This design was run with modified .lib files in place of the original ASAP7 PDK's. Gate delays, capacitances and power were changed (see the excerpt below), so these are not the results of the original ASAP7. The PDK's .lef, .gds and wire RC files are unchanged.

**src/rtl/timer_pkg.sv**
```systemverilog
// Shared definitions for the programmable timer generator: mode encodings,
// channel sequencing states and the default prescale constant.
package timer_pkg;

  typedef enum logic [1:0] {
    MODE_PERIODIC = 2'b00,
    MODE_CLOCK    = 2'b01,
    MODE_ONESHOT  = 2'b10
  } mode_e;

  typedef enum logic [1:0] {
    CH_IDLE,
    CH_RUN,
    CH_SHOT
  } ch_state_e;

  localparam int unsigned PRESCALE_DEFAULT = 50;

  // Encoding 2'b11 has no mode of its own and behaves as periodic.
  function automatic mode_e decode_mode(input logic [1:0] raw);
    case (raw)
      2'b01:   return MODE_CLOCK;
      2'b10:   return MODE_ONESHOT;
      default: return MODE_PERIODIC;
    endcase
  endfunction

endpackage

```
**src/rtl/timer_gen_prog_if.sv**
```systemverilog
// Channel control/status bundle of the timer generator; the master drives
// configuration and start pulses, the slave (timer) returns the timing outputs.
interface timer_gen_prog_if #(
  parameter int unsigned NUM_CH = 4,
  parameter int unsigned CNT_W  = 16
);

  logic [NUM_CH-1:0]       ch_en;
  logic [2*NUM_CH-1:0]     ch_mode;
  logic [CNT_W*NUM_CH-1:0] ch_period;
  logic [NUM_CH-1:0]       ch_start;
  logic                    t_base;
  logic [NUM_CH-1:0]       ch_tick;
  logic [NUM_CH-1:0]       ch_clk;
  logic [NUM_CH-1:0]       ch_busy;

  modport master (
    output ch_en, ch_mode, ch_period, ch_start,
    input  t_base, ch_tick, ch_clk, ch_busy
  );

  modport slave (
    input  ch_en, ch_mode, ch_period, ch_start,
    output t_base, ch_tick, ch_clk, ch_busy
  );

endinterface

```
**src/rtl/timer_ch.sv**
```systemverilog
// One timer channel: counts shared base ticks against a latched period and
// produces periodic ticks, a 50% clock, or a single one-shot tick.
module timer_ch
  import timer_pkg::*;
#(
  parameter int unsigned CNT_W = 16
) (
  input  logic             clk,
  input  logic             reset,
  input  logic             base_i,
  input  logic             en_i,
  input  logic [1:0]       mode_i,
  input  logic [CNT_W-1:0] period_i,
  input  logic             start_i,
  output logic             tick_o,
  output logic             clk_o,
  output logic             busy_o
);

  ch_state_e        state_q, state_d;
  mode_e            mode_q, mode_d, mode_in;
  logic [CNT_W-1:0] per_q, per_d, per_in;
  logic [CNT_W-1:0] cnt_q, cnt_d;
  logic             en_q, clk_q, clk_d, tick_q, tick_d;
  logic             load, running, bnd;

  // base_i is the cycle before t_base, so registered ticks line up with it.
  always_comb begin
    mode_in = decode_mode(mode_i);
    per_in  = (period_i == '0) ? CNT_W'(1) : period_i;
    load    = en_i && (start_i || !en_q);
    running = (state_q == CH_RUN) || (state_q == CH_SHOT);
    bnd     = running && base_i && (cnt_q == per_q - 1'b1);
  end

  always_ff @(posedge clk) begin
    if (reset) state_q <= CH_IDLE;
    else       state_q <= state_d;
  end

  always_comb begin
    state_d = state_q;
    if (!en_i) begin
      state_d = CH_IDLE;
    end else if (load) begin
      if (mode_in != MODE_ONESHOT) state_d = CH_RUN;
      else if (start_i)            state_d = CH_SHOT;
      else                         state_d = CH_IDLE;
    end else if (bnd) begin
      if (state_q == CH_SHOT || mode_in == MODE_ONESHOT) state_d = CH_IDLE;
      else                                               state_d = CH_RUN;
    end
  end

  always_comb begin
    tick_o = tick_q;
    clk_o  = clk_q;
    busy_o = (state_q == CH_SHOT);
  end

  // A start or enable rise takes priority over a coincident boundary.
  always_comb begin
    cnt_d  = cnt_q;
    per_d  = per_q;
    mode_d = mode_q;
    clk_d  = clk_q;
    tick_d = 1'b0;
    if (!en_i) begin
      cnt_d = '0;
      clk_d = 1'b0;
    end else if (load) begin
      cnt_d  = '0;
      per_d  = per_in;
      mode_d = mode_in;
      if (mode_in != MODE_CLOCK) clk_d = 1'b0;
    end else if (bnd) begin
      cnt_d  = '0;
      per_d  = per_in;
      mode_d = mode_in;
      tick_d = 1'b1;
      clk_d  = (mode_q == MODE_CLOCK && mode_in == MODE_CLOCK) ? ~clk_q : 1'b0;
    end else if (running && base_i) begin
      cnt_d = cnt_q + 1'b1;
    end
  end

  always_ff @(posedge clk) begin
    if (reset) begin
      en_q   <= 1'b0;
      cnt_q  <= '0;
      per_q  <= '0;
      mode_q <= MODE_PERIODIC;
      clk_q  <= 1'b0;
      tick_q <= 1'b0;
    end else begin
      en_q   <= en_i;
      cnt_q  <= cnt_d;
      per_q  <= per_d;
      mode_q <= mode_d;
      clk_q  <= clk_d;
      tick_q <= tick_d;
    end
  end

endmodule

```
**src/rtl/timer_gen_prog.sv**
```systemverilog
// Programmable multi-channel timer: a shared free-running prescaler feeding
// NUM_CH independent timer_ch channels.
module timer_gen_prog
  import timer_pkg::*;
#(
  parameter int unsigned PRESCALE = PRESCALE_DEFAULT,
  parameter int unsigned NUM_CH   = 4,
  parameter int unsigned CNT_W    = 16
) (
  input  logic             clk,
  input  logic             reset,
  timer_gen_prog_if.slave  bus
);

  localparam int unsigned     PS_W    = $clog2(PRESCALE);
  localparam logic [PS_W-1:0] PS_LAST = PS_W'(PRESCALE - 1);

  logic [PS_W-1:0]   ps_cnt_q, ps_cnt_d;
  logic              ps_last, t_base_q;
  logic [NUM_CH-1:0] tick_w, clk_w, busy_w;

  always_comb begin
    ps_last  = (ps_cnt_q == PS_LAST);
    ps_cnt_d = ps_last ? '0 : ps_cnt_q + 1'b1;
  end

  always_ff @(posedge clk) begin
    if (reset) begin
      ps_cnt_q <= '0;
      t_base_q <= 1'b0;
    end else begin
      ps_cnt_q <= ps_cnt_d;
      t_base_q <= ps_last;
    end
  end

  for (genvar g = 0; g < NUM_CH; g++) begin : g_ch
    timer_ch #(.CNT_W(CNT_W)) u_ch (
      .clk      (clk),
      .reset    (reset),
      .base_i   (ps_last),
      .en_i     (bus.ch_en[g]),
      .mode_i   (bus.ch_mode[2*g +: 2]),
      .period_i (bus.ch_period[CNT_W*g +: CNT_W]),
      .start_i  (bus.ch_start[g]),
      .tick_o   (tick_w[g]),
      .clk_o    (clk_w[g]),
      .busy_o   (busy_w[g])
    );
  end

  assign bus.t_base  = t_base_q;
  assign bus.ch_tick = tick_w;
  assign bus.ch_clk  = clk_w;
  assign bus.ch_busy = busy_w;

endmodule

```
**src/flat_wrapper.sv**
```systemverilog
// flat-port wrapper written by rule: the top's interface ports become plain ports
module timer_gen_prog_flat import timer_pkg::*;
#(
  parameter int unsigned PRESCALE = PRESCALE_DEFAULT,
  parameter int unsigned NUM_CH   = 4,
  parameter int unsigned CNT_W    = 16
)
  (clk, reset, bus_ch_en, bus_ch_mode, bus_ch_period, bus_ch_start, bus_t_base, bus_ch_tick, bus_ch_clk, bus_ch_busy);
  timer_gen_prog_if #(.NUM_CH(NUM_CH), .CNT_W(CNT_W)) bus_i ();
  input  logic clk;
  input  logic reset;
  input wire logic [$bits(bus_i.ch_en)-1:0] bus_ch_en;
  input wire logic [$bits(bus_i.ch_mode)-1:0] bus_ch_mode;
  input wire logic [$bits(bus_i.ch_period)-1:0] bus_ch_period;
  input wire logic [$bits(bus_i.ch_start)-1:0] bus_ch_start;
  output wire logic [$bits(bus_i.t_base)-1:0] bus_t_base;
  output wire logic [$bits(bus_i.ch_tick)-1:0] bus_ch_tick;
  output wire logic [$bits(bus_i.ch_clk)-1:0] bus_ch_clk;
  output wire logic [$bits(bus_i.ch_busy)-1:0] bus_ch_busy;
  assign bus_i.ch_en = bus_ch_en;
  assign bus_i.ch_mode = bus_ch_mode;
  assign bus_i.ch_period = bus_ch_period;
  assign bus_i.ch_start = bus_ch_start;
  assign bus_t_base = bus_i.t_base;
  assign bus_ch_tick = bus_i.ch_tick;
  assign bus_ch_clk = bus_i.ch_clk;
  assign bus_ch_busy = bus_i.ch_busy;
  timer_gen_prog #(.PRESCALE(PRESCALE), .NUM_CH(NUM_CH), .CNT_W(CNT_W)) u_core (.clk(clk), .reset(reset), .bus(bus_i));
endmodule
```
**config.mk**
```make
export PLATFORM = asap7
export DESIGN_NAME = timer_gen_prog_flat
export DESIGN_NICKNAME = d
export VERILOG_FILES = /design/src/rtl/timer_pkg.sv /design/src/rtl/timer_gen_prog_if.sv /design/src/rtl/timer_ch.sv /design/src/rtl/timer_gen_prog.sv /design/src/flat_wrapper.sv
export SDC_FILE = /design/constraint.sdc
export NUM_CORES = 1
export LEC_CHECK = 0
export BC_NLDM_LIB_FILES = /design/modified/asap7sc7p5t_AO_RVT_FF_nldm_211120.lib /design/modified/asap7sc7p5t_INVBUF_RVT_FF_nldm_220122.lib /design/modified/asap7sc7p5t_OA_RVT_FF_nldm_211120.lib /design/modified/asap7sc7p5t_SIMPLE_RVT_FF_nldm_211120.lib /design/modified/asap7sc7p5t_SEQ_RVT_FF_nldm_220123.lib
export BUFFER_PORTS_ARGS = -buffer_cell BUFx2_ASAP7_75t_R
export CAP_MARGIN = 0
export CORE_MARGIN = 1
export CORE_UTILIZATION = 55
export CORNER = BC
export DETAILED_ROUTE_END_ITERATION = 12
export PLACE_DENSITY = 0.79
export RECOVER_POWER = 25
export SLEW_MARGIN = 20
export SYNTH_ARGS = -nofsm -noshare
export SYNTH_HDL_FRONTEND = slang
export SYNTH_SLANG_ARGS = --single-unit
```
**constraint.sdc**
```tcl
# times in ps, capacitances in fF
create_clock -name clk -period 300 [get_ports clk]
set_input_delay 15 -clock clk [delete_from_list [all_inputs] [get_ports clk]]
set_output_delay 15 -clock clk [all_outputs]
set_load 1 [all_outputs]
```
**asap7_excerpts/config.mk**
```make
# Excerpt of asap7/config.mk
# The design's config.mk overrides what is set with ?=.
export DONT_USE_CELLS          = *x1p*_ASAP7* *xp*_ASAP7*
export DONT_USE_CELLS          += SDF* ICG*
export MIN_ROUTING_LAYER       ?= M2
export MIN_CLK_ROUTING_LAYER   ?= M4
export MAX_ROUTING_LAYER       ?= M7
```
**asap7_excerpts/tech.lef**
```lef
# Excerpt of asap7/lef/asap7_tech_1x_201209.lef
LAYER M2
  TYPE ROUTING ;
  DIRECTION HORIZONTAL ;
  WIDTH 0.018 ;
  PITCH 0.045 0.036 ;
END M2
LAYER M3
  TYPE ROUTING ;
  DIRECTION VERTICAL ;
  PITCH 0.036 ;
  WIDTH 0.018 ;
END M3
LAYER M4
  TYPE ROUTING ;
  DIRECTION HORIZONTAL ;
  PITCH 0.048 ;
  WIDTH 0.024 ;
END M4
LAYER M5
  TYPE ROUTING ;
  DIRECTION VERTICAL ;
  PITCH 0.048 ;
  WIDTH 0.024 ;
END M5
LAYER M6
  TYPE ROUTING ;
  DIRECTION HORIZONTAL ;
  PITCH 0.064 ;
  WIDTH 0.032 ;
END M6
LAYER M7
  TYPE ROUTING ;
  DIRECTION VERTICAL ;
  PITCH 0.064 ;
  WIDTH 0.032 ;
  TYPE ROUTING ;
  DIRECTION VERTICAL ;
END M7
# Excerpt of asap7/lef/asap7sc7p5t_28_R_1x_220121a.lef
SITE asap7sc7p5t
  CLASS CORE ;
  SIZE 0.054 BY 0.270 ;
END asap7sc7p5t
```
**asap7_excerpts/setRC.tcl**
```tcl
# Excerpt of asap7/setRC.tcl
# kohm/um and fF/um, for estimates until the routed wires are extracted.
set_layer_rc -layer M2 -resistance 4.62311E-02 -capacitance 1.84542E-01
set_layer_rc -layer M3 -resistance 3.63251E-02 -capacitance 1.53955E-01
set_layer_rc -layer M4 -resistance 2.03083E-02 -capacitance 1.89434E-01
set_layer_rc -layer M5 -resistance 1.93005E-02 -capacitance 1.71593E-01
set_layer_rc -layer M6 -resistance 1.18619E-02 -capacitance 1.76146E-01
set_layer_rc -layer M7 -resistance 1.25311E-02 -capacitance 1.47030E-01
set_wire_rc -signal -resistance 3.23151E-02 -capacitance 1.73323E-01
set_wire_rc -clock -resistance 5.13971E-02 -capacitance 1.44549E-01
```
**asap7_excerpts/modified/cells.lib**
```liberty
/* modified .lib (not the original values) */
/* An excerpt, not the whole library; the values are the modified ones that the flow read. It holds,
   for a selection of cell families, the type with the most instances after synthesis of run 1. Some
   cells of the worst setup path after layout of run 1 are included. Some of that path's arcs have
   their delay table, with only the index points near the path's slews and loads. Where several
   tables fit an arc's edges, the slowest sets its delay; tables that set no delay on this path are
   left out. The other tables are samples, cut to their first index points. All files have the units
   and conditions of the first. Other cells, attributes and tables are omitted. */
/* /design/modified/asap7sc7p5t_AO_RVT_FF_nldm_211120.lib (modified) */
library (asap7sc7p5t_AO_RVT_FF_nldm_211120) {
  delay_model : table_lookup;
  capacitive_load_unit (1,ff);
  leakage_power_unit : "1pW";
  time_unit : "1ps";
  voltage_unit : "1V";
  nom_voltage : 0.77;
  lu_table_template (delay_template_7x7_x1) {
    variable_1 : input_net_transition;
    variable_2 : total_output_net_capacitance;
  }
  cell (AO21x2_ASAP7_75t_R) {
    area : 0.10206;
    pin (Y) {
      direction : output;
      function : "(A1 * A2) + (B)";
      timing () {
        related_pin : "A2";
        timing_sense : positive_unate;
        timing_type : combinational;
        cell_fall (delay_template_7x7_x1) {
          index_1 ("10, 20");
          index_2 ("1.44, 2.88, 5.76");
          values ( \
            "25.8277, 29.3633, 35.2562", \
            "30.1837, 33.6718, 39.5316" \
          );
        }
      }
    }
    pin (A1) {
      direction : input;
      capacitance : 0.427548;
      rise_capacitance : 0.427548;
      fall_capacitance : 0.422906;
    }
    pin (A2) {
      direction : input;
      capacitance : 0.438535;
      rise_capacitance : 0.438483;
      fall_capacitance : 0.438535;
    }
    pin (B) {
      direction : input;
      capacitance : 0.43871;
      rise_capacitance : 0.433745;
      fall_capacitance : 0.43871;
    }
  }
  cell (AOI21x1_ASAP7_75t_R) {
    area : 0.11664;
    leakage_power () {
      value : 43.628;
    }
    pin (Y) {
      direction : output;
      function : "(!A1 * !B) + (!A2 * !B)";
    }
    pin (A1) {
      direction : input;
      capacitance : 0.855455;
      rise_capacitance : 0.844063;
      fall_capacitance : 0.855455;
    }
    pin (A2) {
      direction : input;
      capacitance : 0.751941;
      rise_capacitance : 0.7513;
      fall_capacitance : 0.751941;
    }
    pin (B) {
      direction : input;
      capacitance : 0.856718;
      rise_capacitance : 0.856718;
      fall_capacitance : 0.855;
    }
  }
}
/* /design/modified/asap7sc7p5t_INVBUF_RVT_FF_nldm_220122.lib (modified) */
library (asap7sc7p5t_INVBUF_RVT_FF_nldm_211120) {
  lu_table_template (delay_template_7x7_x1) {
    variable_1 : input_net_transition;
    variable_2 : total_output_net_capacitance;
  }
  cell (BUFx2_ASAP7_75t_R) {
    area : 0.0729;
    leakage_power () {
      value : 54.7965;
    }
    pin (Y) {
      direction : output;
      function : "A";
    }
    pin (A) {
      direction : input;
      capacitance : 0.427011;
      rise_capacitance : 0.427011;
      fall_capacitance : 0.426762;
    }
  }
  cell (BUFx3_ASAP7_75t_R) {
    area : 0.08748;
    pin (Y) {
      direction : output;
      function : "A";
      timing () {
        related_pin : "A";
        timing_sense : positive_unate;
        timing_type : combinational;
        cell_fall (delay_template_7x7_x1) {
          index_1 ("10, 20, 40, 80");
          index_2 ("1.44, 2.88, 5.76");
          values ( \
            "19.4428, 21.7151, 25.5357", \
            "23.7916, 26.0586, 29.8864", \
            "30.2542, 32.7028, 36.7003", \
            "39.3641, 42.0159, 46.2409" \
          );
        }
      }
    }
    pin (A) {
      direction : input;
      capacitance : 0.5132;
      rise_capacitance : 0.513091;
      fall_capacitance : 0.5132;
    }
  }
  cell (INVx1_ASAP7_75t_R) {
    area : 0.04374;
    leakage_power () {
      value : 27.3976;
    }
    pin (Y) {
      direction : output;
      function : "!A";
      timing () {
        related_pin : "A";
        timing_sense : negative_unate;
        timing_type : combinational;
        cell_rise (delay_template_7x7_x1) {
          index_1 ("5, 10");
          index_2 ("0.72, 1.44");
          values ( \
            "6.02323, 8.31348", \
            "7.73729, 10.2637" \
          );
        }
      }
    }
    pin (A) {
      direction : input;
      capacitance : 0.683716;
      rise_capacitance : 0.683678;
      fall_capacitance : 0.683716;
    }
  }
}
/* /design/modified/asap7sc7p5t_OA_RVT_FF_nldm_211120.lib (modified) */
library (asap7sc7p5t_OA_RVT_FF_nldm_211120) {
  lu_table_template (delay_template_7x7_x1) {
    variable_1 : input_net_transition;
    variable_2 : total_output_net_capacitance;
  }
  cell (OA211x2_ASAP7_75t_R) {
    area : 0.11664;
    leakage_power () {
      value : 96.6856;
    }
    pin (Y) {
      direction : output;
      function : "(A1 * B * C) + (A2 * B * C)";
      timing () {
        related_pin : "C";
        timing_sense : positive_unate;
        timing_type : combinational;
        when : "(A1 * A2 * B)";
        cell_fall (delay_template_7x7_x1) {
          index_1 ("5, 10, 20");
          index_2 ("1.44, 2.88");
          values ( \
            "29.0438, 32.1515", \
            "30.6775, 33.7995", \
            "34.1879, 37.3151" \
          );
        }
      }
    }
    pin (A1) {
      direction : input;
      capacitance : 0.535754;
      rise_capacitance : 0.531273;
      fall_capacitance : 0.535754;
    }
    pin (A2) {
      direction : input;
      capacitance : 0.564715;
      rise_capacitance : 0.564366;
      fall_capacitance : 0.564715;
    }
    pin (B) {
      direction : input;
      capacitance : 0.432647;
      rise_capacitance : 0.432647;
      fall_capacitance : 0.425988;
    }
    pin (C) {
      direction : input;
      capacitance : 0.442788;
      rise_capacitance : 0.442788;
      fall_capacitance : 0.434751;
    }
  }
}
/* /design/modified/asap7sc7p5t_SIMPLE_RVT_FF_nldm_211120.lib (modified) */
library (asap7sc7p5t_SIMPLE_RVT_FF_nldm_250407) {
  lu_table_template (delay_template_7x7) {
    variable_1 : input_net_transition;
    variable_2 : total_output_net_capacitance;
  }
  power_lut_template (power_template_7x7) {
    variable_1 : input_transition_time;
    variable_2 : total_output_net_capacitance;
  }
  cell (AND2x2_ASAP7_75t_R) {
    area : 0.08748;
    pin (Y) {
      direction : output;
      function : "(A * B)";
      timing () {
        related_pin : "A";
        timing_sense : positive_unate;
        timing_type : combinational;
        cell_fall (delay_template_7x7) {
          index_1 ("10, 20, 40");
          index_2 ("1.44, 2.88");
          values ( \
            "21.1069, 23.995", \
            "25.3641, 28.2536", \
            "32.1044, 35.1214" \
          );
        }
      }
    }
    pin (A) {
      direction : input;
      capacitance : 0.429801;
      rise_capacitance : 0.429801;
      fall_capacitance : 0.421219;
    }
    pin (B) {
      direction : input;
      capacitance : 0.438528;
      rise_capacitance : 0.437866;
      fall_capacitance : 0.438528;
    }
  }
  cell (AND3x1_ASAP7_75t_R) {
    area : 0.08748;
    cell_leakage_power : 37.3997;
    leakage_power () {
      value : 37.3997;
    }
    pin (Y) {
      direction : output;
      function : "(A * B * C)";
    }
    pin (A) {
      direction : input;
      capacitance : 0.496525;
      rise_capacitance : 0.495841;
      fall_capacitance : 0.496525;
    }
    pin (B) {
      direction : input;
      capacitance : 0.46546;
      rise_capacitance : 0.46546;
      fall_capacitance : 0.45697;
    }
    pin (C) {
      direction : input;
      capacitance : 0.490517;
      rise_capacitance : 0.490517;
      fall_capacitance : 0.481443;
    }
  }
  cell (MAJx2_ASAP7_75t_R) {
    area : 0.13122;
    cell_leakage_power : 74.1345;
    leakage_power () {
      value : 74.1345;
    }
    pin (Y) {
      direction : output;
      function : "(A * B) + (A * C) + (B * C)";
      timing () {
        related_pin : "A";
        timing_sense : positive_unate;
        timing_type : combinational;
        cell_rise (delay_template_7x7) {
          index_1 ("5, 10, 20");
          index_2 ("1.44, 2.88, 5.76");
          values ( \
            "21.4346, 24.7508, 30.4239", \
            "23.2975, 26.6086, 32.2679", \
            "26.9827, 30.2839, 35.93" \
          );
        }
      }
    }
    pin (A) {
      direction : input;
      capacitance : 0.567677;
      rise_capacitance : 0.567677;
      fall_capacitance : 0.567413;
    }
    pin (B) {
      direction : input;
      capacitance : 1.0756;
      rise_capacitance : 1.0661;
      fall_capacitance : 1.0756;
    }
    pin (C) {
      direction : input;
      capacitance : 0.926272;
      rise_capacitance : 0.924079;
      fall_capacitance : 0.926272;
    }
  }
  cell (NAND2x1_ASAP7_75t_R) {
    area : 0.08748;
    cell_leakage_power : 60.6089;
    leakage_power () {
      value : 60.6089;
    }
    pin (Y) {
      direction : output;
      function : "(!A) + (!B)";
      timing () {
        related_pin : "A";
        timing_sense : negative_unate;
        timing_type : combinational;
        cell_rise (delay_template_7x7) {
          index_1 ("5, 10, 20");
          index_2 ("0.72, 1.44, 2.88");
          values ( \
            "6.2815, 7.90333, 11.0559", \
            "7.60912, 9.24064, 12.4147", \
            "9.95838, 11.8996, 15.1988" \
          );
        }
      }
      internal_power () {
        related_pin : "B";
        rise_power (power_template_7x7) {
          index_1 ("5, 10");
          index_2 ("0.72, 1.44, 2.88");
          values ( \
            "0.233093, 0.254846, 0.274749", \
            "0.212594, 0.231467, 0.253419" \
          );
        }
      }
    }
    pin (A) {
      direction : input;
      capacitance : 0.798445;
      rise_capacitance : 0.798445;
      fall_capacitance : 0.773529;
    }
    pin (B) {
      direction : input;
      capacitance : 0.799607;
      rise_capacitance : 0.798416;
      fall_capacitance : 0.799607;
    }
  }
  cell (NOR2x1_ASAP7_75t_R) {
    area : 0.08748;
    cell_leakage_power : 34.8634;
    leakage_power () {
      value : 34.8634;
    }
    pin (Y) {
      direction : output;
      function : "(!A * !B)";
      timing () {
        related_pin : "A";
        timing_sense : negative_unate;
        timing_type : combinational;
        cell_rise (delay_template_7x7) {
          index_1 ("5, 10, 20");
          index_2 ("0.72, 1.44");
          values ( \
            "8.58054, 10.9695", \
            "10.1218, 12.587", \
            "12.1074, 15.0466" \
          );
        }
      }
    }
    pin (A) {
      direction : input;
      capacitance : 0.926024;
      rise_capacitance : 0.894838;
      fall_capacitance : 0.926024;
    }
    pin (B) {
      direction : input;
      capacitance : 0.938561;
      rise_capacitance : 0.938561;
      fall_capacitance : 0.936895;
    }
  }
  cell (OR3x1_ASAP7_75t_R) {
    area : 0.08748;
    cell_leakage_power : 61.8857;
    leakage_power () {
      value : 61.8857;
    }
    pin (Y) {
      direction : output;
      function : "(A) + (B) + (C)";
      timing () {
        related_pin : "A";
        timing_sense : positive_unate;
        timing_type : combinational;
        cell_fall (delay_template_7x7) {
          index_1 ("10, 20");
          index_2 ("0.72, 1.44");
          values ( \
            "14.8076, 16.7748", \
            "17.0008, 18.9664" \
          );
        }
      }
    }
    pin (A) {
      direction : input;
      capacitance : 0.699454;
      rise_capacitance : 0.699454;
      fall_capacitance : 0.69814;
    }
    pin (B) {
      direction : input;
      capacitance : 0.65611;
      rise_capacitance : 0.643562;
      fall_capacitance : 0.65611;
    }
    pin (C) {
      direction : input;
      capacitance : 0.691507;
      rise_capacitance : 0.677484;
      fall_capacitance : 0.691507;
    }
  }
  cell (XNOR2x2_ASAP7_75t_R) {
    area : 0.16038;
    cell_leakage_power : 114.23;
    leakage_power () {
      value : 114.23;
    }
    pin (Y) {
      direction : output;
      function : "(A * B) + (!A * !B)";
      timing () {
        related_pin : "A";
        timing_sense : non_unate;
        timing_type : combinational;
        cell_rise (delay_template_7x7) {
          index_1 ("5, 10, 20");
          index_2 ("1.44, 2.88");
          values ( \
            "17.4177, 19.3223", \
            "18.3882, 20.2973", \
            "20.0868, 21.9936" \
          );
        }
      }
      internal_power () {
        related_pin : "B";
        rise_power (power_template_7x7) {
          index_1 ("5, 10");
          index_2 ("1.44, 2.88, 5.76");
          values ( \
            "0.820006, 0.832947, 0.84393", \
            "0.812173, 0.824339, 0.835994" \
          );
        }
      }
    }
    pin (A) {
      direction : input;
      capacitance : 1.03895;
      rise_capacitance : 1.0328;
      fall_capacitance : 1.03895;
    }
    pin (B) {
      direction : input;
      capacitance : 0.973766;
      rise_capacitance : 0.973766;
      fall_capacitance : 0.881488;
    }
  }
}
/* /design/modified/asap7sc7p5t_SEQ_RVT_FF_nldm_220123.lib (modified) */
library (asap7sc7p5t_SEQ_RVT_FF_nldm_220123) {
  lu_table_template (delay_template_7x7) {
    variable_1 : input_net_transition;
    variable_2 : total_output_net_capacitance;
  }
  power_lut_template (passive_power_template_7x1) {
    variable_1 : input_transition_time;
  }
  cell (DFFHQNx1_ASAP7_75t_R) {
    area : 0.2916;
    leakage_power () {
      value : 102.475;
    }
    pin (QN) {
      direction : output;
      function : "IQN";
      timing () {
        related_pin : "CLK";
        timing_sense : non_unate;
        timing_type : rising_edge;
        cell_fall (delay_template_7x7) {
          index_1 ("5, 10, 20, 40");
          index_2 ("2.88, 5.76, 11.52");
          values ( \
            "32.8367, 39.8361, 51.5104", \
            "34.0451, 41.0437, 52.7064", \
            "36.1859, 43.1868, 54.8734", \
            "39.2826, 46.2833, 57.9617" \
          );
        }
      }
    }
    pin (CLK) {
      direction : input;
      capacitance : 0.454149;
      rise_capacitance : 0.450181;
      fall_capacitance : 0.454149;
      internal_power () {
        when : "(!D * !QN)";
        fall_power (passive_power_template_7x1) {
          index_1 ("5, 10");
          values ( \
            "0.437963, 0.434428" \
          );
        }
      }
    }
    pin (D) {
      direction : input;
      capacitance : 0.540574;
      rise_capacitance : 0.540574;
      fall_capacitance : 0.538753;
    }
    ff (IQN,IQNN) {
      clocked_on : "CLK";
      next_state : "!D";
    }
  }
}
```
Results with the modified .lib:
==> Word-level counts from Yosys, hierarchy flattened <==
Index checks and enable logic that the tools add are counted.
{ "totals": {"reg_bits": 163, "latch_bits": 0, "ram_bits": 0, "romBits": 0, "inputBits": 82, "out_inout_bits": 13, "wordCells": 217, "mem_count": 0} }
{ "classes": {"addsub": 9, "n_mul": 0, "div_mod_pow": 0, "n_lt_le_gt_ge": 0, "eq_ne": 45, "shift": 0, "n_mux": 64, "bitwise": 8, "n_reduce_logical": 61} }
{ "ops": {"columns": ["op", "count"], "rows": [
  ["16-bit 2-to-1 mux", 12],
  ["16-bit by 1-bit adder with 16-bit output (second input constant)", 4],
  ["16-bit == test", 4],
  ["16-bit logical NOT", 4],
  ["16-bit by 1-bit subtractor with 16-bit output (second input constant)", 4],
  ["2-bit 2-to-1 mux", 24],
  ["2-bit by 1-bit == test with 1-bit output (second input constant)", 16],
  ["2-bit == test (second input constant)", 12],
  ["1-bit 2-to-1 mux", 24],
  ["1-bit logical AND", 16],
  ["2-bit by 1-bit inequality test with 1-bit output (second input constant)", 8],
  ["2-bit case mux with 2 select lines", 4],
  ["2-bit AND reduction", 8],
  ["4-bit OR reduction", 4],
  ["1-bit logical OR", 12],
  ["3-bit OR reduction", 4],
  ["2-bit OR reduction", 5],
  ["2-bit inequality test (second input constant)", 4],
  ["1-bit NOT", 8],
  ["2-bit nonzero test", 4],
  ["6-bit by 1-bit adder with 6-bit output (second input constant)", 1],
  ["6-bit == test (second input constant)", 1],
  ["1-bit logical NOT", 4]
]} }

==> Longest topological paths before layout <==
Gate-level depths: netlist of run 1.
{ "depth": {"ltp_word": 7, "ltp_mapped": 12, "ltp_nobuf": 8} }

==> Hierarchy <==
From an unflattened synthesis of run 1, not the netlist that was laid out.
{ "unflattened": {"cells_unflattened": 1099, "hier_area_um2": 143.176} }
{ "by_module_without_submodules": {"columns": ["mod", "n_inst", "cells_per_inst", "area_per_inst_um2", "seq_area_each_um2"], "rows": [
  ["timer_ch", 4, 267, 34.700, 11.372],
  ["timer_gen_prog", 1, 31, 4.374, 2.041]
]} }

==> Worst setup path before layout of run 1 <==
OpenSTA, ideal clock, no wires.
{ "synth_timing": {"path_type": "flip-flop to flip-flop", "start": "register u_core.g_ch[1].u_ch.per_q[0]", "end": "register u_core.g_ch[1].u_ch.per_q[5]", "setup_time_ps": 12.0, "t_arrival_ps": 313.3, "t_required_ps": 288.0, "setup_slack_ps": -25.3, "path_stages_with_launch": 13, "n_path_buf": 4, "synth_period_minus_slack_ps": 325.3, "cell_sequence": "DFFHQNx1 > BUFx3 > AND3x1 > BUFx3 > AND4x1 > XNOR2x2 > AO21x1 > OR5x1 > AO21x1 > BUFx3 > BUFx3 > NAND2x1 > OA211x2"} }
{ "synth_between": {"elab_chain_len": 5} }
{ "synth_rtl": {"columns": ["element", "line_no", "source"], "rows": [
  ["start: declaration", "timer_ch.sv:22", "logic [CNT_W-1:0] per_q, per_d, per_in;"],
  ["start signal: assignment", "timer_ch.sv:98", "per_q <= per_d;"],
  ["16-bit by 1-bit subtractor with 16-bit output", "timer_ch.sv:33", "bnd = running && base_i && (cnt_q == per_q - 1'b1);"],
  ["16-bit == test", "timer_ch.sv:33", null],
  ["1-bit logical AND", "timer_ch.sv:33", null],
  ["2-bit nonzero test (no line)", null, null],
  ["2-bit AND reduction (no line)", null, null]
]} }
No other way between the ends.
A chain may end at the register's enable or synchronous reset.

==> Final worst setup path of run 1 <==
{ "layout_timing": {"start": "register u_core.g_ch[1].u_ch.per_q[0]", "end": "register u_core.g_ch[1].u_ch.mode_q[0]"} }
{ "layout_between": {"elab_chain_len": 5} }
{ "layout_rtl": {"columns": ["element", "line_no", "source"], "rows": [
  ["16-bit by 1-bit subtractor with 16-bit output", "timer_ch.sv:33", null],
  ["16-bit == test", "timer_ch.sv:33", null],
  ["1-bit logical AND", "timer_ch.sv:33", null],
  ["2-bit nonzero test (no line)", null, null],
  ["2-bit AND reduction (no line)", null, null],
  ["end signal: assignment", "timer_ch.sv:99", "mode_q <= mode_d;"],
  ["end: declaration", "timer_ch.sv:21", "mode_e mode_q, mode_d, mode_in;"]
]} }
No other way between the ends.

==> The excerpt's cells in the synthesized netlist of run 1 <==
{ "synth_cell_usage": {"columns": ["lib_cell", "count", "total_area_um2"], "rows": [
  ["DFFHQNx1", 163, 47.531],
  ["NAND2x1", 124, 10.848],
  ["AND3x1", 92, 8.048],
  ["INVx1", 76, 3.324],
  ["OA211x2", 66, 7.698],
  ["XNOR2x2", 61, 9.783],
  ["BUFx2", 60, 4.374],
  ["OR3x1", 50, 4.374],
  ["AND2x2", 33, 2.887],
  ["NOR2x1", 33, 2.887],
  ["AOI21x1", 23, 2.683],
  ["BUFx3", 16, 1.400],
  ["MAJx2", 1, 0.131],
  ["types not in the excerpt (29)", 282, 35.313],
  ["all cells", 1080, 141.280]
]} }

==> Cell delays on the worst setup path of the routed design of run 1 <==
Extracted parasitics: loads include the wires, and delays are computed at the effective capacitance, not at the whole load.
{ "layout_path_start": {"path_type": "flip-flop to flip-flop", "launch_clock_arrival_ps": 84.2} }
{ "layout_arcs": {"columns": ["lib_cell", "arc", "edge_in_out", "wire_delay_in_ps", "in_slew_ps", "fanout", "load_fF", "arc_delay_ps"], "rows": [
  ["DFFHQNx1", "CLK to QN", "rise to fall", 0.0, 18.4, 5, 4.19, 38.7],
  ["BUFx3", "A to Y", "fall to fall", 0.7, 25.9, 5, 4.62, 29.9],
  ["AND2x2", "A to Y", "fall to fall", 0.7, 17.4, 2, 2.35, 26.0],
  ["OR4x1", "C to Y", "fall to fall", 0.3, 13.0, 1, 0.50, 19.7],
  ["OA211x2", "C to Y", "fall to fall", 0.0, 6.8, 2, 1.83, 30.4],
  ["OR3x1", "A to Y", "fall to fall", 0.2, 13.1, 1, 0.73, 15.5],
  ["OR5x1", "E to Y", "fall to fall", 0.1, 6.6, 4, 2.92, 30.8],
  ["AO21x2", "A2 to Y", "fall to fall", 0.1, 18.0, 3, 4.59, 36.1],
  ["BUFx6f", "A to Y", "fall to fall", 0.3, 23.6, 11, 9.38, 28.6],
  ["OR3x1", "C to Y", "fall to fall", 1.0, 17.7, 1, 1.00, 17.6],
  ["AOI21x1", "A1 to Y", "fall to rise", 0.0, 7.6, 1, 0.58, 10.2]
]} }
{ "layout_capture": {"t_arrival_ps": 371.1, "t_required_ps": 371.2, "setup_slack_ps": 0.1} }

Results with the modified .lib:
==> results.cfg, run 1 <==
[synth]
post_synth_xor_area_fraction_pct = 12.49
largest_family_of_logic_cells_by_synthesized_area = simple AND/OR/NAND/NOR gates
synth.lib_cells_used.distinct = 42
synth-compound-area-share_pct = 13.52
mappedNetlistNets = 1162
synth.ff_latch_count = 163
post_synth_fa_ha_maj_area_fraction_pct = 0.09288
synthDominantCellAreaShare_pct = 33.64
synthTopCellsByArea = DFFHQNx1 34%, NAND2x1 7.7%, XNOR2x2 6.9%
synth.yosys.seq_area_share_pct = 33.64
area_of_the_mapped_netlist_um2 = 141.3
synth-simple-area-share_pct = 32.83
avgSynthCellArea_um2 = 0.1308
ys_warn_count = 1
synth_top_area_cell = DFFHQNx1
syn_inst = 1080

[clocking]
cts_made_buffers = 17
tritoncts = built
clock_latency_ps = 85
cts.htree.levels = 4
clkSinkCount = 163
clock_tree.root_cell = BUFx4
ctsLongestPathBuffers = 2
clock_pin_slew_worst_setup_and_hold_paths_ps = 18

[grt]
global_route.usage.total_pct = 11.45
via_count_of_the_first_global_routing_pass = 10680
grt_pass1_wl_um = 4932
globalRouteOverflowTotal = 0
grt_max_degree = 34

[sta]
setup-tns-final_ps = 0
clock_skew_ps = 6.633
rsz_0062_raised_after_global_routing = yes
tightestPinTransition_ps = 70.10
post-route-worst-setup-slack_ps = 0.1270
fmax_mhz = 3335
timing.slew.headroom_pct = 78.10
period_needed_ps = 299.9
slew_viol_final = 0
setup_viol = 0
fin_crit_sh_pct = 99.96
report.final.hold_viol_count = 0

[floorplan]
initial_utilization_pct = 55.49
placement_rows = 59
design.die.area_um2 = 325.0
core_area_um2 = 254.6
die_x_um = 18.03
die_height_um = 18.03
design.portCount = 95

[routing]
drt-vias-per-instance = 7.195
via_count = 11170
route.final.wire_length_um = 3146
route.detailed.wl_per_inst_um = 2.027
detail_route.drc_violations = 0
ant_nets = 0
dr.pass1.iters = 4
dr.first_iter.drc_count = 250

[setup_path]
worstSetupEndpointType = flip-flop
worst_endpoint_data_arrival_time_ps = 371
crit_type = flip-flop to flip-flop
worstPathRequired_ps = 371
highest_net_fanout_along_the_worst_path = 11
start_kind = flip-flop

[worst_hold_path]
worst_hold_path_type = input port to flip-flop

[power]
powerDensity_nw_per_um2 = 8903
leakagePower_nw = 81.37
vdd.ir_drop.worst_uv = 3411
power.total_mw = 1.565

[finish]
final_layout_size_suffix_gt1_share_pct = 50.84
layout_common_cells = 340 x BUFx2, 162 x DFFHQNx1, 124 x NAND2x1
synthToLayoutAreaGrowth_pct = 24.42
antennaDiodeCount = 0
layout.nets = 1503
most_common_cell_after_layout_fill_and_taps_aside = BUFx2

[placement]
hpwlAfterDp_um = 1929
dpl_worst_slack_ps = 0.5159
finalWeightedCongestion = 0.5613
io_buffers = 94

[status]
outcome = complete, no violations

[flow_run]
max-cap-violations = 0
## layer usage
metal / global-route usage (%) / vias up / wire length (µm)
M2: 24.11 / 5970 / 1100
M7: 0 / - / 0
M6: 0 / 0 / 0
M4: 1.999 / 126 / 242
M5: 3.948 / 0 / 136
M1: - / 4434 / -
M3: 25.35 / 636 / 1668
## stage by stage
step / cell area, µm² / std cells / hold slack, ps / utilization (%)
2_1_floorplan: 142.7 / 1080 / 22.88 / -
3_3_place_gp: 150.0 / 1260 / 42.26 / 58.92
3_5_place_dp: 150.0 / 1260 / 42.45 / 58.92
4_1_cts: 173.5 / 1536 / 0.3858 / 68.12
5_1_grt: 175.8 / 1552 / 2.441 / 69.03
6_report: 175.8 / 1552 / 3.446 / 69.03
## cells by family after synthesis
kind of cell / after synthesis
AO/OA/AOI/OAI: 165
XOR/XNOR: 110
flip-flops: 163
adder cells (fa/ha/maj): 1
AND/OR/NAND/NOR: 479
buffers and inverters: 162
## timing repair
action | in CTS | in global routing
setup buffers | 0 | 11
hold buffers | 244 | 0
hold endpoints to repair | 99 | 0
setup endpoints to repair | 0 | 70
gates resized for setup | 0 | 22
## flip-flops by register name (all words and copies together) (netlist names)
| signal | count |
|---|---|
| u_core.bus.t_base | 1 |
| u_core.g_ch.u_ch.clk_o | 4 |
| u_core.g_ch.u_ch.cnt_q | 64 |
| u_core.g_ch.u_ch.en_q | 4 |
| u_core.g_ch.u_ch.mode_q | 8 |
| u_core.g_ch.u_ch.per_q | 64 |
| u_core.g_ch.u_ch.state_q | 8 |
| u_core.g_ch.u_ch.tick_o | 4 |
| u_core.ps_cnt_q | 6 |
## path summary, 6_finish.rpt
| path | startpoint | end | slack (ps) | depth (start not counted) |
|---|---|---|---|---|
| max | u_core.g_ch[1].u_ch.per_q[0] | u_core.g_ch[1].u_ch.mode_q[0] | 0.1 | 10 |
| min | bus_ch_start[1] | u_core.g_ch[1].u_ch.tick_o | 3 | 5 |
| max reg2reg | u_core.g_ch[1].u_ch.per_q[0] | u_core.g_ch[1].u_ch.mode_q[0] | 0.1 | 10 |
| min reg2reg | u_core.g_ch[3].u_ch.mode_q[0] | u_core.g_ch[3].u_ch.mode_q[0] | 43 | 3 |
## synthesized netlist by cell type
cell and number:
AND2x2 33, AND2x4 6, AND3x1 92, AND4x1 34, AND4x2 5, AND5x1 12, AND5x2 6, AO211x2 1
AO21x1 19, AO221x1 1, AO31x2 1, AO32x1 1, AOI211x1 2, AOI21x1 23, AOI221x1 1, BUFx2 60
BUFx3 16, BUFx4f 2, BUFx6f 8, DFFHQNx1 163, INVx1 76, MAJx2 1, NAND2x1 124, NAND3x1 3
NOR2x1 33, NOR3x1 7, OA211x2 66, OA21x2 21, OA222x2 1, OA22x2 2, OA31x2 1, OAI21x1 24
OAI22x1 1, OR2x2 19, OR2x4 1, OR3x1 50, OR3x4 2, OR4x1 31, OR4x2 1, OR5x1 20
XNOR2x2 61, XOR2x2 49
## worst max-delay path, stage by stage, from the launching register on
cell and delay, ps:
DFFHQNx1 39, BUFx3 30, AND2x2 26, OR4x1 20, OA211x2 30, OR3x1 16
OR5x1 31, AO21x2 36, BUFx6f 29, OR3x1 18, AOI21x1 10
## area by class of cell
cell class | instances | area [µm²]
Multi-Input combinational cell | 756 | 84.37
Fill cell | 1120 | 78.85
Sequential cell | 163 | 47.55
Timing Repair Buffer | 407 | 31.43
Clock buffer | 19 | 4.010
Tap cell | 118 | 3.441
Inverter | 76 | 3.324
Clock inverter | 13 | 1.648
## report_power, final
| group | leakage, nW | switching [mW] | internal, mW |
|---|---|---|---|
| Combinational | 60.0 | 0.187 | 0.206 |
| Sequential | 18.1 | 0.0269 | 0.509 |
| Clock | 3.23 | 0.329 | 0.307 |
| Total | 81.4 | 0.543 | 1.02 |
Note: power is estimated with default switching activity, not from simulation.
==> run 2, diff against run 1 <==
- REMOVE_ABC_BUFFERS: unset -> 1
- SYNTH_HIERARCHICAL: unset -> 1
- SYNTH_MINIMUM_KEEP_SIZE: unset -> 0
Results with the modified .lib:
==> run 2 against run 1 <==
Compared with the run above:
- global-route usage increased by 0.40 points
- largest cell class unchanged
- clock skew is 0.069 ps higher
- power decreased by 0.78%
==> results.cfg, run 2 <==
[synth]
post_synth_fa_ha_maj_area_fraction_pct = 0
synthTopCellsByArea = DFFHQNx1 33%, XOR2x2 8.7%, XNOR2x2 6.7%
synth.lib_cells_used.distinct = 30
synthArstFlopShare_pct = 0
synth-simple-area-share_pct = 29.53
ys_dominant_reg_cell = DFFHQNx1
synthDominantCellAreaShare_pct = 33.20
post_synth_xor_area_fraction_pct = 15.95
synth.ff_latch_count = 163
area_of_the_mapped_netlist_um2 = 143.2
ys_warn_count = 37
largest_family_of_logic_cells_by_synthesized_area = simple AND/OR/NAND/NOR gates
avgSynthCellArea_um2 = 0.1303
synth.yosys.seq_area_share_pct = 33.20
synth_common_cells = 163 x DFFHQNx1, 136 x INVx1, 97 x OR3x1
yosysMostFrequentCell = DFFHQNx1
syn_inst = 1099
synth-compound-area-share_pct = 11.93
synth_top_area_cell = DFFHQNx1

[sta]
fmax_mhz = 3335
timing.slew.headroom_pct = 67.35
final.hold.worst_slack_ps = 4.019
clock_skew_ps = 6.702
fin_crit_sh_pct = 99.94
setup_viol = 0
rsz_0062_raised_after_global_routing = yes
report.final.hold_viol_count = 0
tightestPinTransition_ps = 104.5
slew_viol_final = 0
setup-tns-final_ps = 0
period_needed_ps = 299.8
post-route-worst-setup-slack_ps = 0.1875

[clocking]
tritoncts = built
clkSinkCount = 163
cts_made_buffers = 17
clock_latency_ps = 84
clock_tree.root_cell = BUFx4
cts.htree.levels = 4
ctsLongestPathBuffers = 2
clock_pin_slew_worst_setup_and_hold_paths_ps = 17

[grt]
global_route.usage.total_pct = 11.84
globalRouteOverflowTotal = 0
grt_pass1_wl_um = 5144
via_count_of_the_first_global_routing_pass = 10820
grt_max_degree = 24

[routing]
route.detailed.wl_per_inst_um = 2.095
drt-vias-per-instance = 7.441
m4_length_um = 337
m2Wirelength_um = 1155
detail_route.drc_violations = 0
dr.pass1.iters = 4
dr.first_iter.drc_count = 232
m3_wirelength_um = 1667
via_count = 11650
route.final.wire_length_um = 3281
ant_nets = 0

[placement]
hpwlAfterDp_um = 1997
finalWeightedCongestion = 0.5804
io_buffers = 94
dpl_worst_slack_ps = -10.44

[finish]
antennaDiodeCount = 0
final_layout_size_suffix_gt1_share_pct = 50.48
layout.nets = 1520
most_common_cell_after_layout_fill_and_taps_aside = BUFx2
layout_common_cells = 328 x BUFx2, 162 x DFFHQNx1, 136 x INVx1
synthToLayoutAreaGrowth_pct = 23.96
largest_registers = u_core/g_ch.u_ch/cnt_q x64, u_core/g_ch.u_ch/per_q x64
postLayoutCoreUtil_pct = 69.24

[setup_path]
worstPathRequired_ps = 374
worstSetupEndpointType = flip-flop
crit_type = flip-flop to flip-flop
cpMostUsedCell = AND5x2
highest_net_fanout_along_the_worst_path = 7
cpPeakStageDelay_ps = 50
worst_endpoint_data_arrival_time_ps = 373
start_kind = flip-flop
path_cells = BUFx6f, AND5x2, XNOR2x2, AND4x1, AND5x2, AND5x2, BUFx6f, OR3x1, OA211x2
timing.reg2reg.setup_slack_ps = 0.2
crit_path_top_delay_cell = AND5x2

[floorplan]
design.portCount = 95
die_x_um = 18.13
placement_rows = 59
core_area_um2 = 256.3
initial_utilization_pct = 55.85
design.die.area_um2 = 328.8
die_height_um = 18.13

[worst_hold_path]
worst_hold_path_type = input port to flip-flop

[flow_run]
max-cap-violations = 0

[power]
leakagePower_nw = 84.80
vdd.ir_drop.worst_uv = 3950
powerDensity_nw_per_um2 = 8749

[status]
outcome = complete, no violations
run 2: repair_timing:
| item | CTS | global route |
|---|---|---|
| hold buffers | 228 | 4 |
| pin swaps | 3 | 11 |
| resized for setup | 7 | 21 |
| setup buffers | 0 | 9 |
| setup endpoints to repair | 45 | 66 |
| cloned | 3 | 5 |
| endpoints found under the hold margin | 89 | 4 |
run 2: cells by family after synthesis:
| family | Yosys count |
|---|---|
| compound gates | 145 |
| simple gates | 422 |
| buf+inv | 227 |
| xor+xnor | 142 |
| flops | 163 |
run 2: per-layer routing:
metal / global-route usage [%] / part of all wire, %
M7: 0 / 0
M6: 0 / 0
M5: 3.002 / 3.7
M4: 3.048 / 10
M3: 25.12 / 51
M2: 26.36 / 35
run 2: report_power, final:
part           leakage [nW]  internal (mW)  total (mW)  switching (mW)
clock                  3.32          0.369       0.654           0.285
sequential             18.1          0.510       0.536          0.0261
combinational          63.4          0.190       0.363           0.173
run 2: critical path: cells and delay by family, from the launching register on:
family | cells | cell delay, ps
buf+inv | 2 | 52
flops | 1 | 37
simple gates | 5 | 159
compound gates | 1 | 21
xor+xnor | 1 | 19
run 2: path summary, 6_finish.rpt:
path                                start                            end  depth (start not counted)
max          u_core/g_ch[2].u_ch/per_q[0]   u_core/g_ch[2].u_ch/per_q[2]                          9
max reg2reg  u_core/g_ch[2].u_ch/per_q[0]   u_core/g_ch[2].u_ch/per_q[2]                          9
min reg2reg            u_core/ps_cnt_q[4]             u_core/ps_cnt_q[4]                          2
min                        bus_ch_mode[3]  u_core/g_ch[1].u_ch/mode_q[1]                          5
run 2: area by class of cell:
cell class              count  area, µm²
clock buffers              23      5.074
inverters                 136      5.949
repair buffers            405      31.73
flip-flops and latches    163      47.55
multi-input cells         715      83.34
clock inverters             6     0.4082
fillers                  1136      78.86
well taps                 118      3.441
run 2: through the flow:
| step | cell area [µm²] | total power, mW | cells |
|---|---|---|---|
| floorplan | 135.7 | 0.7640 | 1008 |
| global placement | 152.6 | 0.8405 | 1288 |
| detailed placement | 152.6 | 0.8439 | 1288 |
| CTS | 175.2 | 1.534 | 1548 |
| global route | 177.5 | 1.594 | 1566 |
| finish | 177.5 | 1.553 | 1566 |
==> run 3, diff against run 2 <==
--- a/config.mk
+++ b/config.mk
@@ -10,8 +10,8 @@
 export CAP_MARGIN = 0
 export CORE_MARGIN = 1
-export CORE_UTILIZATION = 55
+export CORE_UTILIZATION = 45
 export CORNER = BC
 export DETAILED_ROUTE_END_ITERATION = 12
-export PLACE_DENSITY = 0.79
+export PLACE_DENSITY = 0.67
 export RECOVER_POWER = 25
 export REMOVE_ABC_BUFFERS = 1
@@ -19,5 +19,3 @@
 export SYNTH_ARGS = -nofsm -noshare
 export SYNTH_HDL_FRONTEND = slang
-export SYNTH_HIERARCHICAL = 1
-export SYNTH_MINIMUM_KEEP_SIZE = 0
 export SYNTH_SLANG_ARGS = --single-unit
==> constraint.sdc (replaced) <==
# times in ps, capacitances in fF
create_clock -name clk -period 300 [get_ports clk]
set_input_delay 15 -clock clk [delete_from_list [all_inputs] [get_ports clk]]
set_output_delay 15 -clock clk [all_outputs]
set_load 5 [all_outputs]
Results with the modified .lib:
==> run 3 against run 2 <==
Compared with the run above:
- the run now ends with negative setup slack unresolved
- register-to-register slack barely moved
- clock power rose by 7.8%
- final area rose by 0.88%
- critical path type unchanged
- critical endpoint is now u_core.g_ch[3].u_ch.per_q[9]
==> results.cfg, run 3 (same netlist as run 1, synthesis figures left out) <==
[power]
leakagePower_nw = 83.81
vdd.ir_drop.worst_uv = 3399
power.switching_fraction_pct = 31.22
powerDensity_nw_per_um2 = 9166
seqPwrFrac_pct = 32.6
total_switching_power_uw = 512.3
power.share.combinational_pct = 24.4
clkPwrFrac_pct = 43.0
internal-power_mw = 1.129

[setup_path]
path_cells = AND5x2, AND3x1, XNOR2x2, AND4x1, AND5x2, AOI21x1, BUFx6f, NAND2x1, OA211x2
cpMostUsedCell = AND5x2
start_kind = flip-flop
cpPeakStageDelay_ps = 45
critPathBufInv = 1
critical-path-top-delay-family = simple AND/OR/NAND/NOR gates
crit_type = flip-flop to flip-flop
crit_path_top_delay_cell = AND5x2
worstSetupEndpointType = flip-flop
worst_endpoint_data_arrival_time_ps = 377
highest_net_fanout_along_the_worst_path = 14
worstPathRequired_ps = 376

[clocking]
clock_latency_ps = 84
tritoncts = built
ctsLongestPathBuffers = 2
clock_pin_slew_worst_setup_and_hold_paths_ps = 17
cts_made_buffers = 17
cts.htree.levels = 4
clock_tree.root_cell = BUFx4
clkSinkCount = 163

[status]
outcome = finished with violations
failed_checks = negative setup slack

[placement]
io_buffers = 94
finalWeightedCongestion = 0.5647
hpwlAfterDp_um = 1949

[sta]
setup_viol = 7
post-route-worst-setup-slack_ps = -1.297
fmax_mhz = 3319
slew_viol_final = 0
tightestPinTransition_ps = 68.32
fin_crit_sh_pct = 100.4
report.final.hold_viol_count = 0
rsz_0062_raised_after_global_routing = yes
timing.slew.headroom_pct = 78.65
period_needed_ps = 301.3
clock_skew_ps = 5.121
setup-tns-final_ps = -4.051

[grt]
grt_pass1_wl_um = 4629
globalRouteOverflowTotal = 0
grt_max_degree = 20
via_count_of_the_first_global_routing_pass = 10130
global_route.usage.total_pct = 9.014

[routing]
route.detailed.wl_per_inst_um = 1.874
dr.first_iter.drc_count = 222
drt-vias-per-instance = 6.919
detail_route.drc_violations = 0
dr.pass1.iters = 4
via_count = 11000
ant_nets = 0
route.final.wire_length_um = 2979

[finish]
layout.nets = 1529
layout_common_cells = 343 x BUFx2, 163 x DFFHQNx1, 124 x NAND2x1
most_common_cell_after_layout_fill_and_taps_aside = BUFx2
final_layout_size_suffix_gt1_share_pct = 51.37
largest_registers = u_core.g_ch.u_ch.cnt_q x64, u_core.g_ch.u_ch.per_q x64
postLayoutCoreUtil_pct = 57.77
fillers = 1452
antennaDiodeCount = 0
synthToLayoutAreaGrowth_pct = 26.73

[floorplan]
design.portCount = 95
placement_rows = 65
design.die.area_um2 = 388.8
core_area_um2 = 309.9
initial_utilization_pct = 45.59
die_height_um = 19.72
die_x_um = 19.72

[flow_run]
max-cap-violations = 0

[worst_hold_path]
worst_hold_path_type = input port to flip-flop
## run 3: changes by cell type in the layout (fill, tap and decap cells not counted), sizes merged, moves of 9 or more
| cell | delta |
|---|---|
| NAND2 | +97 |
| INV | -60 |
| AND4 | -52 |
| OR3 | -45 |
| BUF | +30 |
| XOR2 | -29 |
| AOI21 | +23 |
| AND3 | +16 |
| OR2 | +16 |
| AND2 | +14 |
| AND5 | -9 |
## run 3: stage by stage
stage	area [µm²]	hold slack, ps	instances	power, mW	setup WS (ps)
2_1_floorplan	134.1	13.11	994	0.7922	-78.88
3_3_place_gp	152.0	41.44	1294	0.8759	1.620
3_5_place_dp	152.0	41.76	1294	0.8781	-0.9350
4_1_cts	176.1	1.216	1570	1.627	-1.387
5_1_grt	179.0	0.7149	1590	1.690	-8.066
6_report	179.0	5.368	1590	1.641	-1.297
## run 3: final cells by class
type | instances | area (µm²) | share of cell area (%)
multi-input combinational | 756 | 83.95 | 46.89
sequential | 163 | 47.53 | 26.55
timing repair buffer | 433 | 34.16 | 19.08
clock buffer | 25 | 5.540 | 3.094
tap | 130 | 3.791 | 2.117
inverter | 76 | 3.324 | 1.857
clock inverter | 7 | 0.7436 | 0.4153
## run 3: power by group through the flow
stage               registers, mW  logic (mW)  clock network [mW]
floorplan                   0.559       0.233                   0
detailed placement          0.552       0.327                   0
CTS                         0.534       0.380               0.713
finish                      0.535       0.401               0.705
global placement            0.552       0.324                   0
global route                0.536       0.419               0.735
## run 3: repair_timing
item	in CTS	in global routing
gates cloned	1	9
endpoints found under the hold margin	97	0
resized for setup	2	22
setup buffers	0	11
endpoints found under the setup margin	1	46
pin swaps	1	11
hold buffers	243	0
## run 3: worst paths after layout
check	startpoint	end	slack, ps	cells past startpoint
worst max register to register	u_core.g_ch[3].u_ch.per_q[3]	u_core.g_ch[3].u_ch.per_q[9]	-1	9
worst min register to register	u_core.g_ch[2].u_ch.mode_q[0]	u_core.g_ch[2].u_ch.mode_q[0]	42	3
worst min-delay path	bus_ch_start[1]	u_core.g_ch[1].u_ch.tick_o	5	5
worst max-delay path	u_core.g_ch[3].u_ch.per_q[3]	u_core.g_ch[3].u_ch.per_q[9]	-1	9
## run 3: worst register-to-register path, stage delays in order, from the launching register on
cell	delay, ps
DFFHQNx1	37
AND5x2	46
AND3x1	27
XNOR2x2	19
AND4x1	27
AND5x2	40
AOI21x1	29
BUFx6f	39
NAND2x1	9
OA211x2	22
## run 3: layer usage
metal	share of wire, %	wire (µm)	vias up	global-route usage (%)
M7	0	0	-	0
M6	0	0	0	0
M5	3.5	105	0	2.768
M4	6.6	197	106	2.489
M3	50	1476	523	18.27
M2	40	1200	5887	20.31
M1	-	-	4486	-
